$ cat src/rtl/cmp_pkg.sv
// Shared definitions for the nibble-serial magnitude compare controller.
package cmp_pkg;

    // Controller states (plain constants for legacy tool compatibility)
    typedef logic [1:0] state_t;
    localparam state_t ST_IDLE   = 2'd0;
    localparam state_t ST_WAIT   = 2'd1;
    localparam state_t ST_SAMPLE = 2'd2;
    localparam state_t ST_FIN    = 2'd3;

    // Comparator flag vector {gt, lt, eq}; only these three values are legal
    localparam logic [2:0] FLAG_GT = 3'b100;
    localparam logic [2:0] FLAG_LT = 3'b010;
    localparam logic [2:0] FLAG_EQ = 3'b001;

    // Number of nibbles in an operand word
    function automatic int unsigned nib_count(input int unsigned word_w);
        return word_w / 4;
    endfunction

    // Width of the nibble index, never less than one bit
    function automatic int unsigned idx_width(input int unsigned nib);
        return (nib > 1) ? $clog2(nib) : 1;
    endfunction

    // True when the comparator flags carry exactly one legal code
    function automatic logic flags_onehot(input logic [2:0] f);
        return (f == FLAG_GT) || (f == FLAG_LT) || (f == FLAG_EQ);
    endfunction

endpackage

$ cat src/rtl/nibble_select.sv
// Combinational mux returning nibble i_idx of a captured operand word.
module nibble_select #(
    parameter int unsigned WORD_W = 16,
    parameter int unsigned IDX_W  = 2
) (
    input  logic [WORD_W-1:0] i_word,
    input  logic [IDX_W-1:0]  i_idx,
    output logic [3:0]        o_nib
);

    // Nibble idx occupies bits [4*idx+3 : 4*idx]
    always_comb begin
        o_nib = i_word[{i_idx, 2'b00} +: 4];
    end

endmodule

$ cat src/rtl/nibble_serial_compare_ctrl.sv
// Walks two operands MSB nibble first through an external 4-bit comparator,
// stopping at the first unequal nibble, and reports a registered word result.
module nibble_serial_compare_ctrl
    import cmp_pkg::*;
#(
    parameter int unsigned WORD_W = 16,
    parameter int unsigned SETTLE = 2
) (
    input  logic              CLK,
    input  logic              RST,
    input  logic              start,
    input  logic [WORD_W-1:0] a_word,
    input  logic [WORD_W-1:0] b_word,
    output logic [3:0]        cmp_a,
    output logic [3:0]        cmp_b,
    input  logic              cmp_gt,
    input  logic              cmp_lt,
    input  logic              cmp_eq,
    output logic              busy,
    output logic              done,
    output logic              gt,
    output logic              lt,
    output logic              eq,
    output logic              err
);

    localparam int unsigned NIB   = nib_count(WORD_W);
    localparam int unsigned IDX_W = idx_width(NIB);
    localparam int unsigned CNT_W = (SETTLE > 0) ? $clog2(SETTLE + 1) : 1;

    localparam logic [IDX_W-1:0] IDX_TOP  = IDX_W'(NIB - 1);
    localparam logic [CNT_W-1:0] CNT_LOAD = CNT_W'(SETTLE);
    // With no settle time a freshly driven nibble is sampled on the next edge
    localparam state_t LOAD_STATE = (SETTLE == 0) ? ST_SAMPLE : ST_WAIT;

    state_t            r_state;
    logic [CNT_W-1:0]  r_cnt;
    logic [IDX_W-1:0]  r_idx;
    logic [WORD_W-1:0] r_a;
    logic [WORD_W-1:0] r_b;
    logic              r_busy;
    logic              r_done;
    logic              r_gt;
    logic              r_lt;
    logic              r_eq;
    logic              r_err;

    logic [2:0]        w_flags;
    logic              w_onehot;
    logic [3:0]        w_nib_a;
    logic [3:0]        w_nib_b;

    assign w_flags  = {cmp_gt, cmp_lt, cmp_eq};
    assign w_onehot = flags_onehot(w_flags);

    nibble_select #(
        .WORD_W (WORD_W),
        .IDX_W  (IDX_W)
    ) u_sel_a (
        .i_word (r_a),
        .i_idx  (r_idx),
        .o_nib  (w_nib_a)
    );

    nibble_select #(
        .WORD_W (WORD_W),
        .IDX_W  (IDX_W)
    ) u_sel_b (
        .i_word (r_b),
        .i_idx  (r_idx),
        .o_nib  (w_nib_b)
    );

    // Controller FSM, operand capture and registered result
    always_ff @(posedge CLK) begin
        if (RST) begin
            r_state <= ST_IDLE;
            r_cnt   <= '0;
            r_idx   <= '0;
            r_a     <= '0;
            r_b     <= '0;
            r_busy  <= 1'b0;
            r_done  <= 1'b0;
            r_gt    <= 1'b0;
            r_lt    <= 1'b0;
            r_eq    <= 1'b0;
            r_err   <= 1'b0;
        end else begin
            r_done <= 1'b0;
            case (r_state)
                // FIN behaves like IDLE so a start in the done cycle is taken
                ST_IDLE, ST_FIN: begin
                    r_state <= ST_IDLE;
                    if (start) begin
                        r_a     <= a_word;
                        r_b     <= b_word;
                        r_idx   <= IDX_TOP;
                        r_cnt   <= CNT_LOAD;
                        r_gt    <= 1'b0;
                        r_lt    <= 1'b0;
                        r_eq    <= 1'b0;
                        r_err   <= 1'b0;
                        r_busy  <= 1'b1;
                        r_state <= LOAD_STATE;
                    end
                end
                ST_WAIT: begin
                    r_cnt <= r_cnt - 1'b1;
                    if (r_cnt == CNT_W'(1)) begin
                        r_state <= ST_SAMPLE;
                    end
                end
                ST_SAMPLE: begin
                    if (!w_onehot || cmp_gt || cmp_lt || (r_idx == '0)) begin
                        r_err   <= !w_onehot;
                        r_gt    <= w_onehot && cmp_gt;
                        r_lt    <= w_onehot && cmp_lt;
                        r_eq    <= w_onehot && cmp_eq;
                        r_busy  <= 1'b0;
                        r_done  <= 1'b1;
                        r_state <= ST_FIN;
                    end else begin
                        r_idx   <= r_idx - 1'b1;
                        r_cnt   <= CNT_LOAD;
                        r_state <= LOAD_STATE;
                    end
                end
                default: r_state <= ST_IDLE;
            endcase
        end
    end

    assign cmp_a = w_nib_a;
    assign cmp_b = w_nib_b;
    assign busy  = r_busy;
    assign done  = r_done;
    assign gt    = r_gt;
    assign lt    = r_lt;
    assign eq    = r_eq;
    assign err   = r_err;

endmodule
$ cat config.mk
export PLATFORM = asap7
export DESIGN_NAME = nibble_serial_compare_ctrl
export DESIGN_NICKNAME = d
export VERILOG_FILES = /design/src/rtl/cmp_pkg.sv /design/src/rtl/nibble_select.sv /design/src/rtl/nibble_serial_compare_ctrl.sv
export SDC_FILE = /design/constraint.sdc
export NUM_CORES = 1
export LEC_CHECK = 0
export ABC_AREA = 1
export BUFFER_PORTS_ARGS = -buffer_cell BUFx2_ASAP7_75t_R
export CORE_MARGIN = 2.5
export CORE_UTILIZATION = 50
export CORNER = BC
export DETAILED_ROUTE_END_ITERATION = 10
export GPL_TIMING_DRIVEN = 1
export PLACE_DENSITY = 0.74
export SLEW_MARGIN = 30
export SYNTH_ARGS = -nofsm -noshare
export SYNTH_HDL_FRONTEND = slang
export SYNTH_HIERARCHICAL = 1
export SYNTH_MINIMUM_KEEP_SIZE = 0
export SYNTH_SLANG_ARGS = --single-unit
export TNS_END_PERCENT = 1
$ cat constraint.sdc
# times in ps, capacitances in fF
create_clock -name CLK -period 192 [get_ports CLK]
set_input_delay 19.2 -clock CLK [delete_from_list [all_inputs] [get_ports CLK]]
set_output_delay 19.2 -clock CLK [all_outputs]
set_load 0.5 [all_outputs]
$ cat asap7_excerpts/config.mk
# Some lines of asap7/config.mk
# The design's config.mk overrides what is set with ?=.
export DONT_USE_CELLS          = *x1p*_ASAP7* *xp*_ASAP7*
export DONT_USE_CELLS          += SDF* ICG*
export IO_PLACER_H             ?= M4
export IO_PLACER_V             ?= M5
export MIN_ROUTING_LAYER       ?= M2
export MIN_CLK_ROUTING_LAYER   ?= M4
export MAX_ROUTING_LAYER       ?= M7
$ cat asap7_excerpts/tech.lef
# Some lines of asap7/lef/asap7_tech_1x_201209.lef
LAYER M1
  TYPE ROUTING ;
  DIRECTION VERTICAL ;
  PITCH 0.036 ;
  WIDTH 0.018 ;
END M1
LAYER M2
  TYPE ROUTING ;
  DIRECTION HORIZONTAL ;
  WIDTH 0.018 ;
  PITCH 0.045 0.036 ;
END M2
LAYER M3
  TYPE ROUTING ;
  DIRECTION VERTICAL ;
  PITCH 0.036 ;
  WIDTH 0.018 ;
END M3
LAYER M4
  TYPE ROUTING ;
  DIRECTION HORIZONTAL ;
  PITCH 0.048 ;
  WIDTH 0.024 ;
END M4
LAYER M5
  TYPE ROUTING ;
  DIRECTION VERTICAL ;
  PITCH 0.048 ;
  WIDTH 0.024 ;
END M5
LAYER M6
  TYPE ROUTING ;
  DIRECTION HORIZONTAL ;
  PITCH 0.064 ;
  WIDTH 0.032 ;
END M6
LAYER M7
  TYPE ROUTING ;
  DIRECTION VERTICAL ;
  PITCH 0.064 ;
  WIDTH 0.032 ;
  TYPE ROUTING ;
  DIRECTION VERTICAL ;
END M7
# Some lines of asap7/lef/asap7sc7p5t_28_R_1x_220121a.lef
SITE asap7sc7p5t
  CLASS CORE ;
  SIZE 0.054 BY 0.270 ;
END asap7sc7p5t
$ cat asap7_excerpts/setRC.tcl
# Some lines of asap7/setRC.tcl
# kohm/um and fF/um, for estimates until the routed wires are extracted.
set_layer_rc -layer M2 -resistance 4.62311E-02 -capacitance 1.84542E-01
set_layer_rc -layer M3 -resistance 3.63251E-02 -capacitance 1.53955E-01
set_layer_rc -layer M4 -resistance 2.03083E-02 -capacitance 1.89434E-01
set_layer_rc -layer M5 -resistance 1.93005E-02 -capacitance 1.71593E-01
set_layer_rc -layer M6 -resistance 1.18619E-02 -capacitance 1.76146E-01
set_layer_rc -layer M7 -resistance 1.25311E-02 -capacitance 1.47030E-01
set_wire_rc -signal -resistance 3.23151E-02 -capacitance 1.73323E-01
set_wire_rc -clock -resistance 5.13971E-02 -capacitance 1.44549E-01
$ cat asap7_excerpts/cells.lib
/* Excerpt of the cell library that the flow read, with its values unchanged. It holds, for a
   selection of cell families, the type with the most instances after synthesis of run 1. Some cells
   of the worst setup path after synthesis of run 1 are included. Delay tables are given for some
   arcs of that path, cut to the rows and columns near its slews and loads. The other tables are
   samples, cut to their first index points. All files have the units and conditions of the first.
   Other cells, attributes and tables are omitted. */
/* asap7/lib/NLDM/asap7sc7p5t_AO_RVT_FF_nldm_211120.lib.gz */
library (asap7sc7p5t_AO_RVT_FF_nldm_211120) {
  delay_model : table_lookup;
  capacitive_load_unit (1,ff);
  leakage_power_unit : "1pW";
  time_unit : "1ps";
  voltage_unit : "1V";
  input_threshold_pct_fall : 50;
  input_threshold_pct_rise : 50;
  nom_temperature : 0;
  nom_voltage : 0.77;
  output_threshold_pct_fall : 50;
  output_threshold_pct_rise : 50;
  slew_lower_threshold_pct_fall : 10;
  slew_lower_threshold_pct_rise : 10;
  slew_upper_threshold_pct_fall : 90;
  slew_upper_threshold_pct_rise : 90;
  operating_conditions (PVT_0P77V_0C) {
    process : 1;
    temperature : 0;
    voltage : 0.77;
  }
  lu_table_template (delay_template_7x7_x1) {
    variable_1 : input_net_transition;
    variable_2 : total_output_net_capacitance;
  }
  cell (AOI21x1_ASAP7_75t_R) {
    area : 0.11664;
    leakage_power () {
      value : 80.7926;
    }
    pin (Y) {
      direction : output;
      function : "(!A1 * !B) + (!A2 * !B)";
      timing () {
        related_pin : "A1";
        timing_sense : negative_unate;
        timing_type : combinational;
        cell_fall (delay_template_7x7_x1) {
          index_1 ("10, 20, 40, 80");
          index_2 ("0.72, 1.44, 2.88");
          values ( \
            "7.69023, 9.24866, 12.1756", \
            "9.59539, 11.6772, 15.1407", \
            "11.9973, 14.7353, 19.315", \
            "15.0136, 18.5546, 24.4104" \
          );
        }
      }
    }
    pin (A1) {
      direction : input;
      capacitance : 1.23979;
    }
    pin (A2) {
      direction : input;
      capacitance : 1.08977;
    }
    pin (B) {
      direction : input;
      capacitance : 1.24162;
    }
  }
}
/* asap7/lib/NLDM/asap7sc7p5t_INVBUF_RVT_FF_nldm_220122.lib.gz */
library (asap7sc7p5t_INVBUF_RVT_FF_nldm_211120) {
  lu_table_template (delay_template_7x7_x1) {
    variable_1 : input_net_transition;
    variable_2 : total_output_net_capacitance;
  }
  cell (INVx1_ASAP7_75t_R) {
    area : 0.04374;
    leakage_power () {
      value : 32.6162;
    }
    pin (Y) {
      direction : output;
      function : "!A";
      timing () {
        related_pin : "A";
        timing_sense : negative_unate;
        timing_type : combinational;
        cell_rise (delay_template_7x7_x1) {
          index_1 ("40, 80");
          index_2 ("2.88, 5.76, 11.52");
          values ( \
            "21.4407, 30.6086, 45.8807", \
            "28.861, 41.2033, 59.6935" \
          );
        }
        cell_fall (delay_template_7x7_x1) {
          index_1 ("20, 40");
          index_2 ("5.76, 11.52");
          values ( \
            "21.2492, 34.4354", \
            "27.2499, 40.9069" \
          );
        }
      }
    }
    pin (A) {
      direction : input;
      capacitance : 0.683716;
    }
  }
}
/* asap7/lib/NLDM/asap7sc7p5t_OA_RVT_FF_nldm_211120.lib.gz */
library (asap7sc7p5t_OA_RVT_FF_nldm_211120) {
  cell (OAI21x1_ASAP7_75t_R) {
    area : 0.11664;
    leakage_power () {
      value : 91.5746;
    }
    pin (Y) {
      direction : output;
      function : "(!A1 * !A2) + (!B)";
    }
    pin (A1) {
      direction : input;
      capacitance : 1.23921;
    }
    pin (A2) {
      direction : input;
      capacitance : 1.07892;
    }
    pin (B) {
      direction : input;
      capacitance : 1.37889;
    }
  }
}
/* asap7/lib/NLDM/asap7sc7p5t_SIMPLE_RVT_FF_nldm_211120.lib.gz */
library (asap7sc7p5t_SIMPLE_RVT_FF_nldm_250407) {
  lu_table_template (delay_template_7x7) {
    variable_1 : input_net_transition;
    variable_2 : total_output_net_capacitance;
  }
  cell (NAND2x1_ASAP7_75t_R) {
    area : 0.08748;
    cell_leakage_power : 73.0228;
    leakage_power () {
      value : 73.0228;
    }
    pin (Y) {
      direction : output;
      function : "(!A) + (!B)";
      timing () {
        related_pin : "B";
        timing_sense : negative_unate;
        timing_type : combinational;
        cell_rise (delay_template_7x7) {
          index_1 ("10, 20");
          index_2 ("1.44, 2.88");
          values ( \
            "9.91639, 13.8902", \
            "12.84, 17.2648" \
          );
        }
      }
    }
    pin (A) {
      direction : input;
      capacitance : 1.07898;
    }
    pin (B) {
      direction : input;
      capacitance : 1.08055;
    }
  }
  cell (NAND2x2_ASAP7_75t_R) {
    area : 0.1458;
    pin (Y) {
      direction : output;
      function : "(!A) + (!B)";
      timing () {
        related_pin : "B";
        timing_sense : negative_unate;
        timing_type : combinational;
        cell_fall (delay_template_7x7) {
          index_1 ("10, 20");
          index_2 ("1.44, 2.88");
          values ( \
            "6.33679, 8.18775", \
            "7.66387, 10.1078" \
          );
        }
      }
    }
    pin (A) {
      direction : input;
      capacitance : 2.09909;
    }
    pin (B) {
      direction : input;
      capacitance : 2.22176;
    }
  }
}
/* asap7/lib/NLDM/asap7sc7p5t_SEQ_RVT_FF_nldm_220123.lib */
library (asap7sc7p5t_SEQ_RVT_FF_nldm_220123) {
  lu_table_template (delay_template_7x7) {
    variable_1 : input_net_transition;
    variable_2 : total_output_net_capacitance;
  }
  power_lut_template (passive_power_template_7x1) {
    variable_1 : input_transition_time;
  }
  cell (DFFHQNx1_ASAP7_75t_R) {
    area : 0.2916;
    leakage_power () {
      value : 150.698;
    }
    pin (QN) {
      direction : output;
      function : "IQN";
      timing () {
        related_pin : "CLK";
        timing_sense : non_unate;
        timing_type : rising_edge;
        cell_rise (delay_template_7x7) {
          index_1 ("5, 10");
          index_2 ("1.44, 2.88, 5.76");
          values ( \
            "37.0862, 42.5329, 51.6495", \
            "38.6193, 44.0722, 53.2093" \
          );
        }
      }
    }
    pin (CLK) {
      direction : input;
      capacitance : 0.52201;
      internal_power () {
        when : "(!D * !QN)";
        fall_power (passive_power_template_7x1) {
          index_1 ("5, 10, 20");
          values ( \
            "0.729938, 0.724046, 0.718802" \
          );
        }
      }
    }
    pin (D) {
      direction : input;
      capacitance : 0.62135;
    }
    ff (IQN,IQNN) {
      clocked_on : "CLK";
      next_state : "!D";
    }
  }
}
* Word level (Yosys, flattened, before mapping)
Cells that the tools add are included.
** Word-level totals
- Register bits :: 44
- Bits of input ports :: 38
- Output and inout bits :: 14
- Logic and storage cells :: 68
** Operators by class
- Add/sub/neg operators :: 2
- Equal/unequal tests :: 11
- Shift operators :: 2
- Bitwise gates (word level) :: 1
- Reduce and logical (&&, ||, !) cells :: 18
- Multiplexer cells :: 23
** Operators by type and width (count)
- $shiftx 16x5->4 :: 2
- $mux 2 :: 6
- $pmux 2 s3 :: 2
- $pmux 1 s2 :: 5
- $mux 1 :: 9
- $ne 2x2->1 const B :: 4
- $reduce_and 3->1 :: 2
- $logic_or 1x1->1 :: 5
- $eq 2x1->1 const B :: 2
- $eq 2x2->1 const B :: 2
- $logic_not 2->1 :: 2
- $pmux 2 s2 :: 1
- $reduce_and 2->1 :: 2
- $reduce_or 2->1 :: 2
- $sub 2x1->2 const B :: 2
- $eq 3x1->1 const B :: 1
- $eq 3x2->1 const B :: 1
- $eq 3x3->1 const B :: 1
- $logic_and 1x1->1 :: 3
- $reduce_bool 2->1 :: 1
- $logic_not 1->1 :: 1
- $not 1->1 :: 1

* Longest topological paths before layout
Gate-level depths: netlist of run 1.
- Depth in word-level cells :: 9
- Gate-level depth with buffers :: 6
- Depth with buffers taken out :: 6

* Hierarchy
The synthesis of run 1 kept the hierarchy.
** By module, submodules not included
- nibble_serial_compare_ctrl :: cells an instance 220, area each 29.524 sq um, times used 1, sequential area each 12.830 sq um
- nibble_select :: cells an instance 44, area each 3.907 sq um, times used 2, sequential area each 0.000 sq um

* Least setup slack after synthesis of run 1
Ideal clock, no wire load.
- Kind :: register -> output
- From :: register r_idx[0]
- To :: output cmp_a[1]
- Arrival time :: 130.1 ps
- Cell stages (with the launch flop) :: 6
- Buffers on the path :: 0
- Data required time :: 172.8 ps
- Setup slack :: 42.7 ps
- Cell sequence :: DFFHQNx1 -> INVx1 -> INVx1 -> AOI21x1 -> NAND2x1 -> NAND2x2
** On the way
- Cells in the longest elaborated chain, start to end :: 1
** Ends and longest elaborated chain
- start, declared :: line nibble_serial_compare_ctrl.sv:38 : logic [IDX_W-1:0] r_idx;
- start signal, assigned :: line nibble_serial_compare_ctrl.sv:123 : r_idx <= r_idx - 1'b1;
- $shiftx 16x5->4 :: line nibble_select.sv:13 : o_nib = i_word[{i_idx, 2'b00} +: 4];
- end, declared :: line nibble_serial_compare_ctrl.sv:14 : output logic [3:0] cmp_a,
No other way between the ends.

* Worst setup path after layout of run 1
- From :: register r_idx[0]
- To :: output cmp_b[0]
** On the way
- Cells in the longest elaborated chain, start to end :: 1
** Ends and longest elaborated chain
- $shiftx 16x5->4 :: line nibble_select.sv:13
- end, declared :: line nibble_serial_compare_ctrl.sv:15 : output logic [3:0] cmp_b,
No other way between the ends.

* Cells and area after synthesis of run 1, for the excerpt's cell types
** Instances and area
- INVx1 :: count 76, total area 3.324 sq um
- AOI21x1 :: count 56, total area 6.532 sq um
- DFFHQNx1 :: count 44, total area 12.830 sq um
- OAI21x1 :: count 39, total area 4.549 sq um
- NAND2x1 :: count 29, total area 2.537 sq um
- NAND2x2 :: count 9, total area 1.312 sq um
- types not in the excerpt (19) :: count 55, total area 6.255 sq um
- total :: count 308, total area 37.339 sq um

* Worst setup path after synthesis of run 1, arc by arc
Ideal clock, no wire load.
** Start of the path
- Kind :: register -> output
- Launch clock arrival :: 0.0 ps
** Arcs
- DFFHQNx1 :: timing arc CLK -> QN, edges rise -> rise, input slew 0.0 ps, load capacitance 2.78 fF, cell delay 40.6 ps, output arrival 40.6 ps
- INVx1 :: timing arc A -> Y, edges rise -> fall, input slew 25.3 ps, load capacitance 8.21 fF, cell delay 28.5 ps, output arrival 69.1 ps
- INVx1 :: timing arc A -> Y, edges fall -> rise, input slew 43.5 ps, load capacitance 4.76 fF, cell delay 28.2 ps, output arrival 97.3 ps
- AOI21x1 :: timing arc A1 -> Y, edges rise -> fall, input slew 37.0 ps, load capacitance 1.08 fF, cell delay 13.0 ps, output arrival 110.3 ps
- NAND2x1 :: timing arc B -> Y, edges fall -> rise, input slew 15.7 ps, load capacitance 2.22 fF, cell delay 13.9 ps, output arrival 124.2 ps
- NAND2x2 :: timing arc B -> Y, edges rise -> fall, input slew 18.5 ps, load capacitance 0.50 fF, cell delay 5.9 ps, output arrival 130.1 ps
** End of the path
- Arrival time :: 130.1 ps
- Data required time :: 172.8 ps
- Setup slack :: 42.7 ps

==> results of run 1 <==
layer usage:
metal / wire length (µm) / part of all wire (%)
M6: 0 / 0
M4: 59 / 8.5
M5: 48 / 6.9
M2: 262 / 38
M7: 0 / 0
M3: 322 / 47
synth_stat cells (all sizes together):
master	instances
NOR2	7
AND3	1
BUF	16
NAND3	7
DFFHQN	44
AOI211	1
NOR3	2
OA21	3
NAND2	38
AND2	1
XNOR2	2
INV	80
AOI21	56
OR4	2
XOR2	1
OAI21	39
OR2	8
cells by family (layout without fill, tap and decap cells):
group	Yosys count	in the layout	share of synthesized area, %
and+or+nand+nor	66	66	19.0
buffers and inverters	96	194	14.3
DFF	44	44	34.4
AOI/OAI and AO/OA	99	99	31.0
xor gates and xnor gates	3	3	1.33
repair_timing:
| action | 4_1_cts | 5_1_grt |
|---|---|---|
| setup buffers | 3 | 1 |
| pin swaps | 7 | 5 |
| cloned | 2 | 0 |
| endpoints found under the setup margin | 8 | 8 |
| resized for setup | 14 | 3 |
| hold endpoints to repair | 34 | 2 |
| hold buffers | 36 | 2 |
through the flow:
step | setup WS, ps | total power [mW] | util [%] | instance area (µm²) | cells
global route | -6.79 | 0.934 | 65.5 | 47.0 | 468
detailed placement | 17.4 | 0.690 | 59.2 | 42.5 | 416
global placement | 20.4 | 0.687 | 59.2 | 42.5 | 416
CTS | -1.92 | 0.905 | 65.0 | 46.7 | 465
finish | 1.53 | 0.903 | 65.5 | 47.0 | 468
floorplan | 42.7 | 0.638 | - | 37.3 | 308
report_power, final:
group,switching [mW],internal [mW],total [mW]
logic,0.165,0.135,0.300
registers,0.0241,0.385,0.409
clock network,0.113,0.0803,0.194
total,0.303,0.600,0.903
flip-flops by register name, summed over array words and instances (netlist names):
register	count
r_cnt	2
gt	1
r_a	16
eq	1
r_b	16
r_state	2
err	1
r_idx	2
busy	1
lt	1
done	1
path summary, 6_finish.rpt:
| check | cells after the start | from | end |
|---|---|---|---|
| worst max-delay path | 7 | r_idx[0] | cmp_b[0] |
| worst max register to register | 5 | r_state[0] | r_b[1] |
| worst min-delay path | 4 | b_word[4] | r_b[4] |
| worst min register to register | 1 | r_b[12] | r_b[12] |
worst min-delay path, delay by kind of cell:
kind                   cells  cell delay [ps]
AOI/OAI and AO/OA          2               14
buffers and inverters      2               23
layout by cell type (no fill, tap or decap), types with 7 or more instances in the layout:
cell / Yosys / routed
AOI21x1: 56 / 56
BUFx2: 3 / 94
NOR2x1: 7 / 7
NAND2x2: 9 / 12
OAI21x1: 39 / 39
INVx1: 76 / 72
DFFHQNx1: 44 / 44
NAND2x1: 29 / 26
NAND3x1: 7 / 7
BUFx3: 4 / 8
BUFx6f: 5 / 10
layout make-up:
class | count | area (µm²) | area share (%)
multi-input combinational | 168 | 19.4 | 41.2
sequential | 44 | 12.8 | 27.3
clock buffer | 7 | 0.671 | 1.43
timing repair buffer | 106 | 8.57 | 18.2
clock inverter | 1 | 0.0729 | 0.155
tap | 62 | 1.81 | 3.84
inverter | 80 | 3.70 | 7.87
==> flow_summary.toml, run 1 <==
[cts]
cts_sinks = 44
cts_max_path_buffers = 2
cts_tree = "built"
clk_latency_ps = 40
clock-root-buffer = "BUFx2"
cts_htree_levels = 2
cts.clk_slew.worst_paths_ps = 30
cts_buffers = 5

[timing]
slew_viol_final = 0
worst_slew_pin_slew_ps = 62.3
period_minus_slack_ps = 190
tns_ps = 0
setup_viol = 0
max-slew-margin-rel_pct = 80.5
rsz0062_at_grt = "yes"
hold_viol_final = 0
post-route-period-util_pct = 99.2
timing.hold.ws_ps = 1.01
fmax_mhz = 5250
clock_skew_ps = 2.95

[cells_and_area]
diodes = 0
fin_nets = 443
fillers = 380
areaGrowthSynthToFinish_pct = 26.0
drive_above_1_share_pct = 36.5

[setup_path]
slowest_delay_ps = 45
cp_slowest_cell = "DFFHQNx1"
end_kind = "output pin"
regToRegSetupSlack_ps = 26
cpMostUsedCell = "NAND2x1"
cp_cell_sequence = "INVx2 > BUFx6f > BUFx3 > AOI21x1 > NAND2x1 > NAND2x1 > BUFx2"
worstSetupStartpointType = "register"
critPathMaxFanout = 7
path_buf_inv = 4
critPathRequiredTime_ps = 173
path_class = "register to output pin"
cp.arrival_ps = 171
critical_path.top_delay_family = "buffers and inverters"

[floorplan]
initial_core_util_pct = 52.0
design.die.area_um2 = 186
core_um2 = 71.9
die-width_um = 13.6
dieHeight_um = 13.6
rows = 31
io_pins = 52

[global_routing]
grt_max_degree = 25
gr-usage-all-layers_pct = 4.80
grt_use_m4_pct = 2.30
use_m2_pct = 9.93
grt.overflow.total = 0
grt_pass1_vias = 2559
grt_pass1_wl_um = 1170
busiest_layer = "M2"
use_m3_pct = 9.20

[routing]
vias = 2532
vias_per_cell = 5.41
wirelength_um = 692
ant_nets = 0
drcViolationCount = 0
drt-wirelength-per-cell_um = 1.48
initialDrtViolationCount = 71
first_pass_iters = 4

[synth]
seq_area_frac_synth_pct = 34.4
syn_nets = 346
yosys-top-cells-area = "DFFHQNx1, AOI21x1, OAI21x1"
yosysWarningCount = 34
ys_types = 25
yosysTopAreaCellShare_pct = 34.4
synth-seq-cells = 44
netlist_area_um2 = 37.3
synth_top_area_cell = "DFFHQNx1"
synth_area_per_cell_um2 = 0.121
syn_inst = 308

[run]
cap_viol_max_count = 0

[placement]
gp_congestion = 0.512
dp_hpwl_um = 560
port_buffers = 51

[power]
peakVddDrop_mv = 4.37
p_leak_nw = 26.8
p_per_area_mw_per_mm2 = 19200

[status]
status = "completed"

[hold_path]
hold_path_class = "primary input to register"
Note: power is estimated with default switching activity, not from simulation.
==> run 2, diff against run 1 <==
--- a/config.mk
+++ b/config.mk
@@ -8,5 +8,4 @@
 export ABC_AREA = 1
 export BUFFER_PORTS_ARGS = -buffer_cell BUFx2_ASAP7_75t_R
-export CORE_MARGIN = 2.5
 export CORE_UTILIZATION = 50
 export CORNER = BC
==> constraint.sdc (replaced) <==
# times in ps, capacitances in fF
create_clock -name CLK -period 192 [get_ports CLK]
set_input_delay 9.6 -clock CLK [delete_from_list [all_inputs] [get_ports CLK]]
set_output_delay 9.6 -clock CLK [all_outputs]
set_load 0.5 [all_outputs]
==> run 2 against run 1 <==
Final cell count is 6.2% higher. Power is 1.7% lower. Combinational power hardly changed. Clock skew is 0.38 ps higher. Utilization is 1.9 points higher. Final area is 2.9% higher. First-iteration DRC count is 76% lower. Register-to-register slack worse by 6 ps. Sequential share of layout area is 0.78 points lower. Critical path type unchanged. Highest routed layer unchanged.
==> flow_summary.toml, run 2 (synthesis gave the netlist of run 1 again) <==
[timing]
slew_viol_final = 0
period_minus_slack_ps = 185
tns_ps = 0
clock_skew_ps = 3.33
setup_viol = 0
hold_viol_final = 0
fmax_mhz = 5390
fin_ws_ps = 6.54
timing.hold.ws_ps = 2.80
max-slew-margin-rel_pct = 71.1
worst_slew_pin_slew_ps = 92.5
post-route-period-util_pct = 96.6

[hold_path]
hold_path_class = "primary input to register"

[cts]
cts_buffers = 5
cts_htree_levels = 2
clk_latency_ps = 40
cts_sinks = 44
cts_max_path_buffers = 2
clock-root-buffer = "BUFx2"
cts_tree = "built"
cts.clk_slew.worst_paths_ps = 30

[setup_path]
critPathMaxFanout = 14
worstSetupStartpointType = "register"
path_class = "register to output pin"
end_kind = "output pin"
cp.arrival_ps = 176
critPathRequiredTime_ps = 182

[global_routing]
grt_pass1_wl_um = 1090
grt.overflow.total = 0
grt_max_degree = 36
gr-usage-all-layers_pct = 7.27
grt_pass1_vias = 2673

[cells_and_area]
final_cells = 497
fillers = 426
seq_area_um2 = 12.8
final_area_um2 = 48.4
multi_input_area_um2 = 19.2
areaGrowthSynthToFinish_pct = 29.7
reg.largest.list = "r_a: 16 flops, r_b: 16 flops"
layout_common_cells = "BUFx2, INVx1, AOI21x1"
final_common_cell = "BUFx2"
drive_above_1_share_pct = 39.8
fin_nets = 472
diodes = 0

[routing]
drt-wirelength-per-cell_um = 1.26
vias_per_cell = 5.46
drcViolationCount = 0
wirelength_um = 625
vias = 2714
first_pass_iters = 2
initialDrtViolationCount = 17
ant_nets = 0

[floorplan]
design.die.area_um2 = 113
core_um2 = 71.9
die-width_um = 10.6
initial_core_util_pct = 52.0
rows = 31
io_pins = 52
dieHeight_um = 10.6

[placement]
dpl_worst_slack_ps = 26.2
dp.cells = 413
gp_congestion = 0.506
port_buffers = 51
placed_area_um2 = 42.0
dp_hpwl_um = 443

[power]
p_leak_nw = 27.2
p_per_area_mw_per_mm2 = 18300
peakVddDrop_mv = 4.80

[run]
cap_viol_max_count = 0

[status]
status = "completed"
-- run 2: timing repair --
action                                 4_1_cts  5_1_grt
resized for setup                            4        4
hold buffers                                72        0
endpoints found under the hold margin       41        0
pin swaps                                    0        0
setup buffers                                2        1
cloned                                       0        1
setup endpoints to repair                    8        8
-- run 2: worst paths after layout --
check	startpoint	end	slack, ps	cells after the start
worst max-delay path	r_idx[0]	cmp_a[3]	7	6
worst min register to register	r_b[11]	r_b[11]	37	1
worst max register to register	r_state[0]	r_b[6]	20	5
worst min-delay path	start	r_idx[1]	3	4
-- run 2: report_power, final --
part	switching (mW)	internal, mW	leakage [nW]
sequential	0.0241	0.385	7.10
combinational	0.162	0.138	19.6
clock	0.114	0.0634	0.440
total	0.300	0.587	27.2
-- run 2: final cells by class --
cell class                      count  area share, %
Timing Repair Buffer              135           21.3
Sequential cell                    44           26.5
Clock inverter                      1          0.151
Multi-Input combinational cell    168           39.6
Tap cell                           62           3.73
Clock buffer                        7           1.23
Inverter                           80           7.56
-- run 2: stage by stage --
stage	util, %	power (mW)
6_report	67.4	0.887
5_1_grt	67.4	0.918
4_1_cts	67.0	0.888
3_5_place_dp	58.4	0.684
3_3_place_gp	58.4	0.682
2_1_floorplan	-	0.638
-- run 2: critical path, stage by stage (launching register included) --
cell and delay, ps:
DFFHQNx1 46, INVx2 11, BUFx10 21, OR2x4 25, NAND2x1 10, NAND2x1 7, BUFx2 14
-- run 2: per-layer routing --
metal / wire, µm / part of all wire [%] / vias to the layer above / track usage [%]
M1: - / - / 1191 / -
M2: 249 / 40 / 1411 / 15.7
M3: 309 / 49 / 85 / 14.9
M4: 43 / 6.9 / 27 / 2.74
M5: 22 / 3.5 / 0 / 1.91
M6: 0 / 0 / 0 / 0
M7: 0 / 0 / - / 0
==> run 3, diff against run 2 <==
Settings changed: CAP_MARGIN set to 30, SETUP_SLACK_MARGIN set to 20.0.
==> run 3 against run 2 <==
Power grew 1.9%. Clock skew barely moved. Via count up 1.6%. Combinational power up 5%. First-iteration DRC count grew 59%. Final area rose by 1.8%. Final cell count rose by 0.60%. Worst setup slack better by 4.1 ps. Utilization grew 1.2 points. Clock-buffer cell count stayed put. Worst hold slack is essentially flat. Largest power group unchanged.
==> flow_summary.toml, run 3 (synthesis gave the netlist of run 1 again) <==
[status]
status = "completed"

[setup_path]
r2r-end = "r_b[6]"
slowest_delay_ps = 46
path_class = "register to output pin"
regToRegSetupSlack_ps = 20
r2r.worst_path.cells = 5
critPathMaxFanout = 7
cp_slowest_cell = "DFFHQNx1"
cp.arrival_ps = 172
cpMostUsedCell = "NAND2x2"
critPathRequiredTime_ps = 182
critical_path.top_delay_family = "buffers and inverters"
cp_cell_sequence = "INVx2 > BUFx6f > OR2x2 > NAND2x2 > NAND2x2 > BUFx2"
path_buf_inv = 3
worstSetupStartpointType = "register"
r2r-start = "r_state[0]"
end_kind = "output pin"

[timing]
timing.hold.ws_ps = 2.81
fmax_mhz = 5510
slew_viol_final = 0
hold_viol_final = 0
post-route-period-util_pct = 94.5
period_minus_slack_ps = 181
tns_ps = 0
worst_slew_pin_slew_ps = 83.3
rsz0062_at_grt = "yes"
clock_skew_ps = 3.37
max-slew-margin-rel_pct = 74.0
setup_viol = 0

[routing]
wirelength_um = 646
vias_per_cell = 5.52
drt-wirelength-per-cell_um = 1.29
first_pass_iters = 2
drcViolationCount = 0
ant_nets = 0
initialDrtViolationCount = 27
vias = 2758

[cells_and_area]
areaGrowthSynthToFinish_pct = 32.1
diodes = 0
reg.largest.list = "r_a: 16 flops, r_b: 16 flops"
drive_above_1_share_pct = 40.9
final_common_cell = "BUFx2"
layout_common_cells = "BUFx2, INVx1, AOI21x1"
fin_nets = 475

[power]
switching_share_pct = 34.0
pwr-share-clk_pct = 19.6
p_switching_uw = 307
combPwrFrac_pct = 35.1
p_int_uw = 596
power_uw = 904
peakVddDrop_mv = 4.80
p_leak_nw = 28.3
seqPwrFrac_pct = 45.3
p_per_area_mw_per_mm2 = 18300

[floorplan]
die-width_um = 10.6
io_pins = 52
dieHeight_um = 10.6
initial_core_util_pct = 52.0
rows = 31
design.die.area_um2 = 113
core_um2 = 71.9

[cts]
cts_htree_levels = 2
cts_sinks = 44
cts_max_path_buffers = 2
cts_buffers = 5
cts_tree = "built"
clk_latency_ps = 40
clock-root-buffer = "BUFx2"
cts.clk_slew.worst_paths_ps = 30

[global_routing]
grt_pass1_wl_um = 1120
grt_pass1_vias = 2740
grt.overflow.total = 0
grt_max_degree = 36
gr-usage-all-layers_pct = 7.51

[placement]
port_buffers = 51
gp_congestion = 0.506
dp_hpwl_um = 443

[hold_path]
hold_path_class = "primary input to register"
hold_depth = 4
min_from = "start"
hold_end = "r_idx[1]"

[run]
cap_viol_max_count = 0
## run 3: cell count changes in the layout (fill, tap and decap cells not counted), moves of 3 or more
cell,change
BUFx3,+3
BUFx6f,+3
NAND2x1,-3
NAND2x2,+3
OR2x4,-3
OR2x6,+3
## run 3: worst min-delay path, stage by stage
cell and delay [ps]:
BUFx2 13, NAND2x2 12, AOI211x1 12, NOR2x1 9
## run 3: per-stage QoR
stage	cells	worst slack, ps	instance area (µm²)	util [%]
global route	500	3.88	49.3	68.6
finish	500	10.6	49.3	68.6
floorplan	308	43.5	37.3	-
detailed placement	413	26.2	42.0	58.4
CTS	498	11.3	49.1	68.4
global placement	413	28.8	42.0	58.4
## run 3: final cells by class
class / count / area (µm²)
Timing Repair Buffer: 138 / 10.8
Inverter: 80 / 3.73
Sequential cell: 44 / 12.8
Fill cell: 414 / 22.6
Clock inverter: 1 / 0.0729
Tap cell: 62 / 1.81
Clock buffer: 7 / 0.598
Multi-Input combinational cell: 168 / 19.5
## run 3: how the worst max path moves through the flow
stage | start | to | slack (ps) | cells after the start
3_5_place_dp | r_state[0] | r_a[8] | 26 | 5
6_report | r_idx[0] | cmp_b[2] | 11 | 6
3_3_place_gp | r_state[0] | r_b[8] | 29 | 5
4_1_cts | r_idx[0] | cmp_b[2] | 11 | 7
5_1_grt | r_idx[0] | cmp_a[2] | 4 | 6
2_1_floorplan | r_state[0] | r_b[6] | 44 | 5
## run 3: power groups by stage
stage / clock network (mW) / registers [mW] / logic, mW
6_report: 0.177 / 0.409 / 0.317
5_1_grt: 0.190 / 0.411 / 0.333
4_1_cts: 0.181 / 0.409 / 0.315
3_5_place_dp: 0 / 0.423 / 0.261
3_3_place_gp: 0 / 0.423 / 0.259
2_1_floorplan: 0 / 0.421 / 0.218
## run 3: metal layers
metal / share of wire, % / GRT usage, % / vias up / wire, µm
M7: 0 / 0 / - / 0
M6: 0 / 0 / 0 / 0
M5: 3.4 / 1.99 / 0 / 22
M4: 6.8 / 2.74 / 27 / 44
M3: 50 / 15.6 / 83 / 320
M2: 40 / 16.1 / 1451 / 258
M1: - / - / 1197 / -
## run 3: what timing repair did
action                                 CTS  global route
pin swaps                                8             1
setup buffers                            3             1
hold buffers                            72             0
setup endpoints to repair                8            25
cloned                                   2             1
endpoints found under the hold margin   41             0
gates resized for setup                 26             1
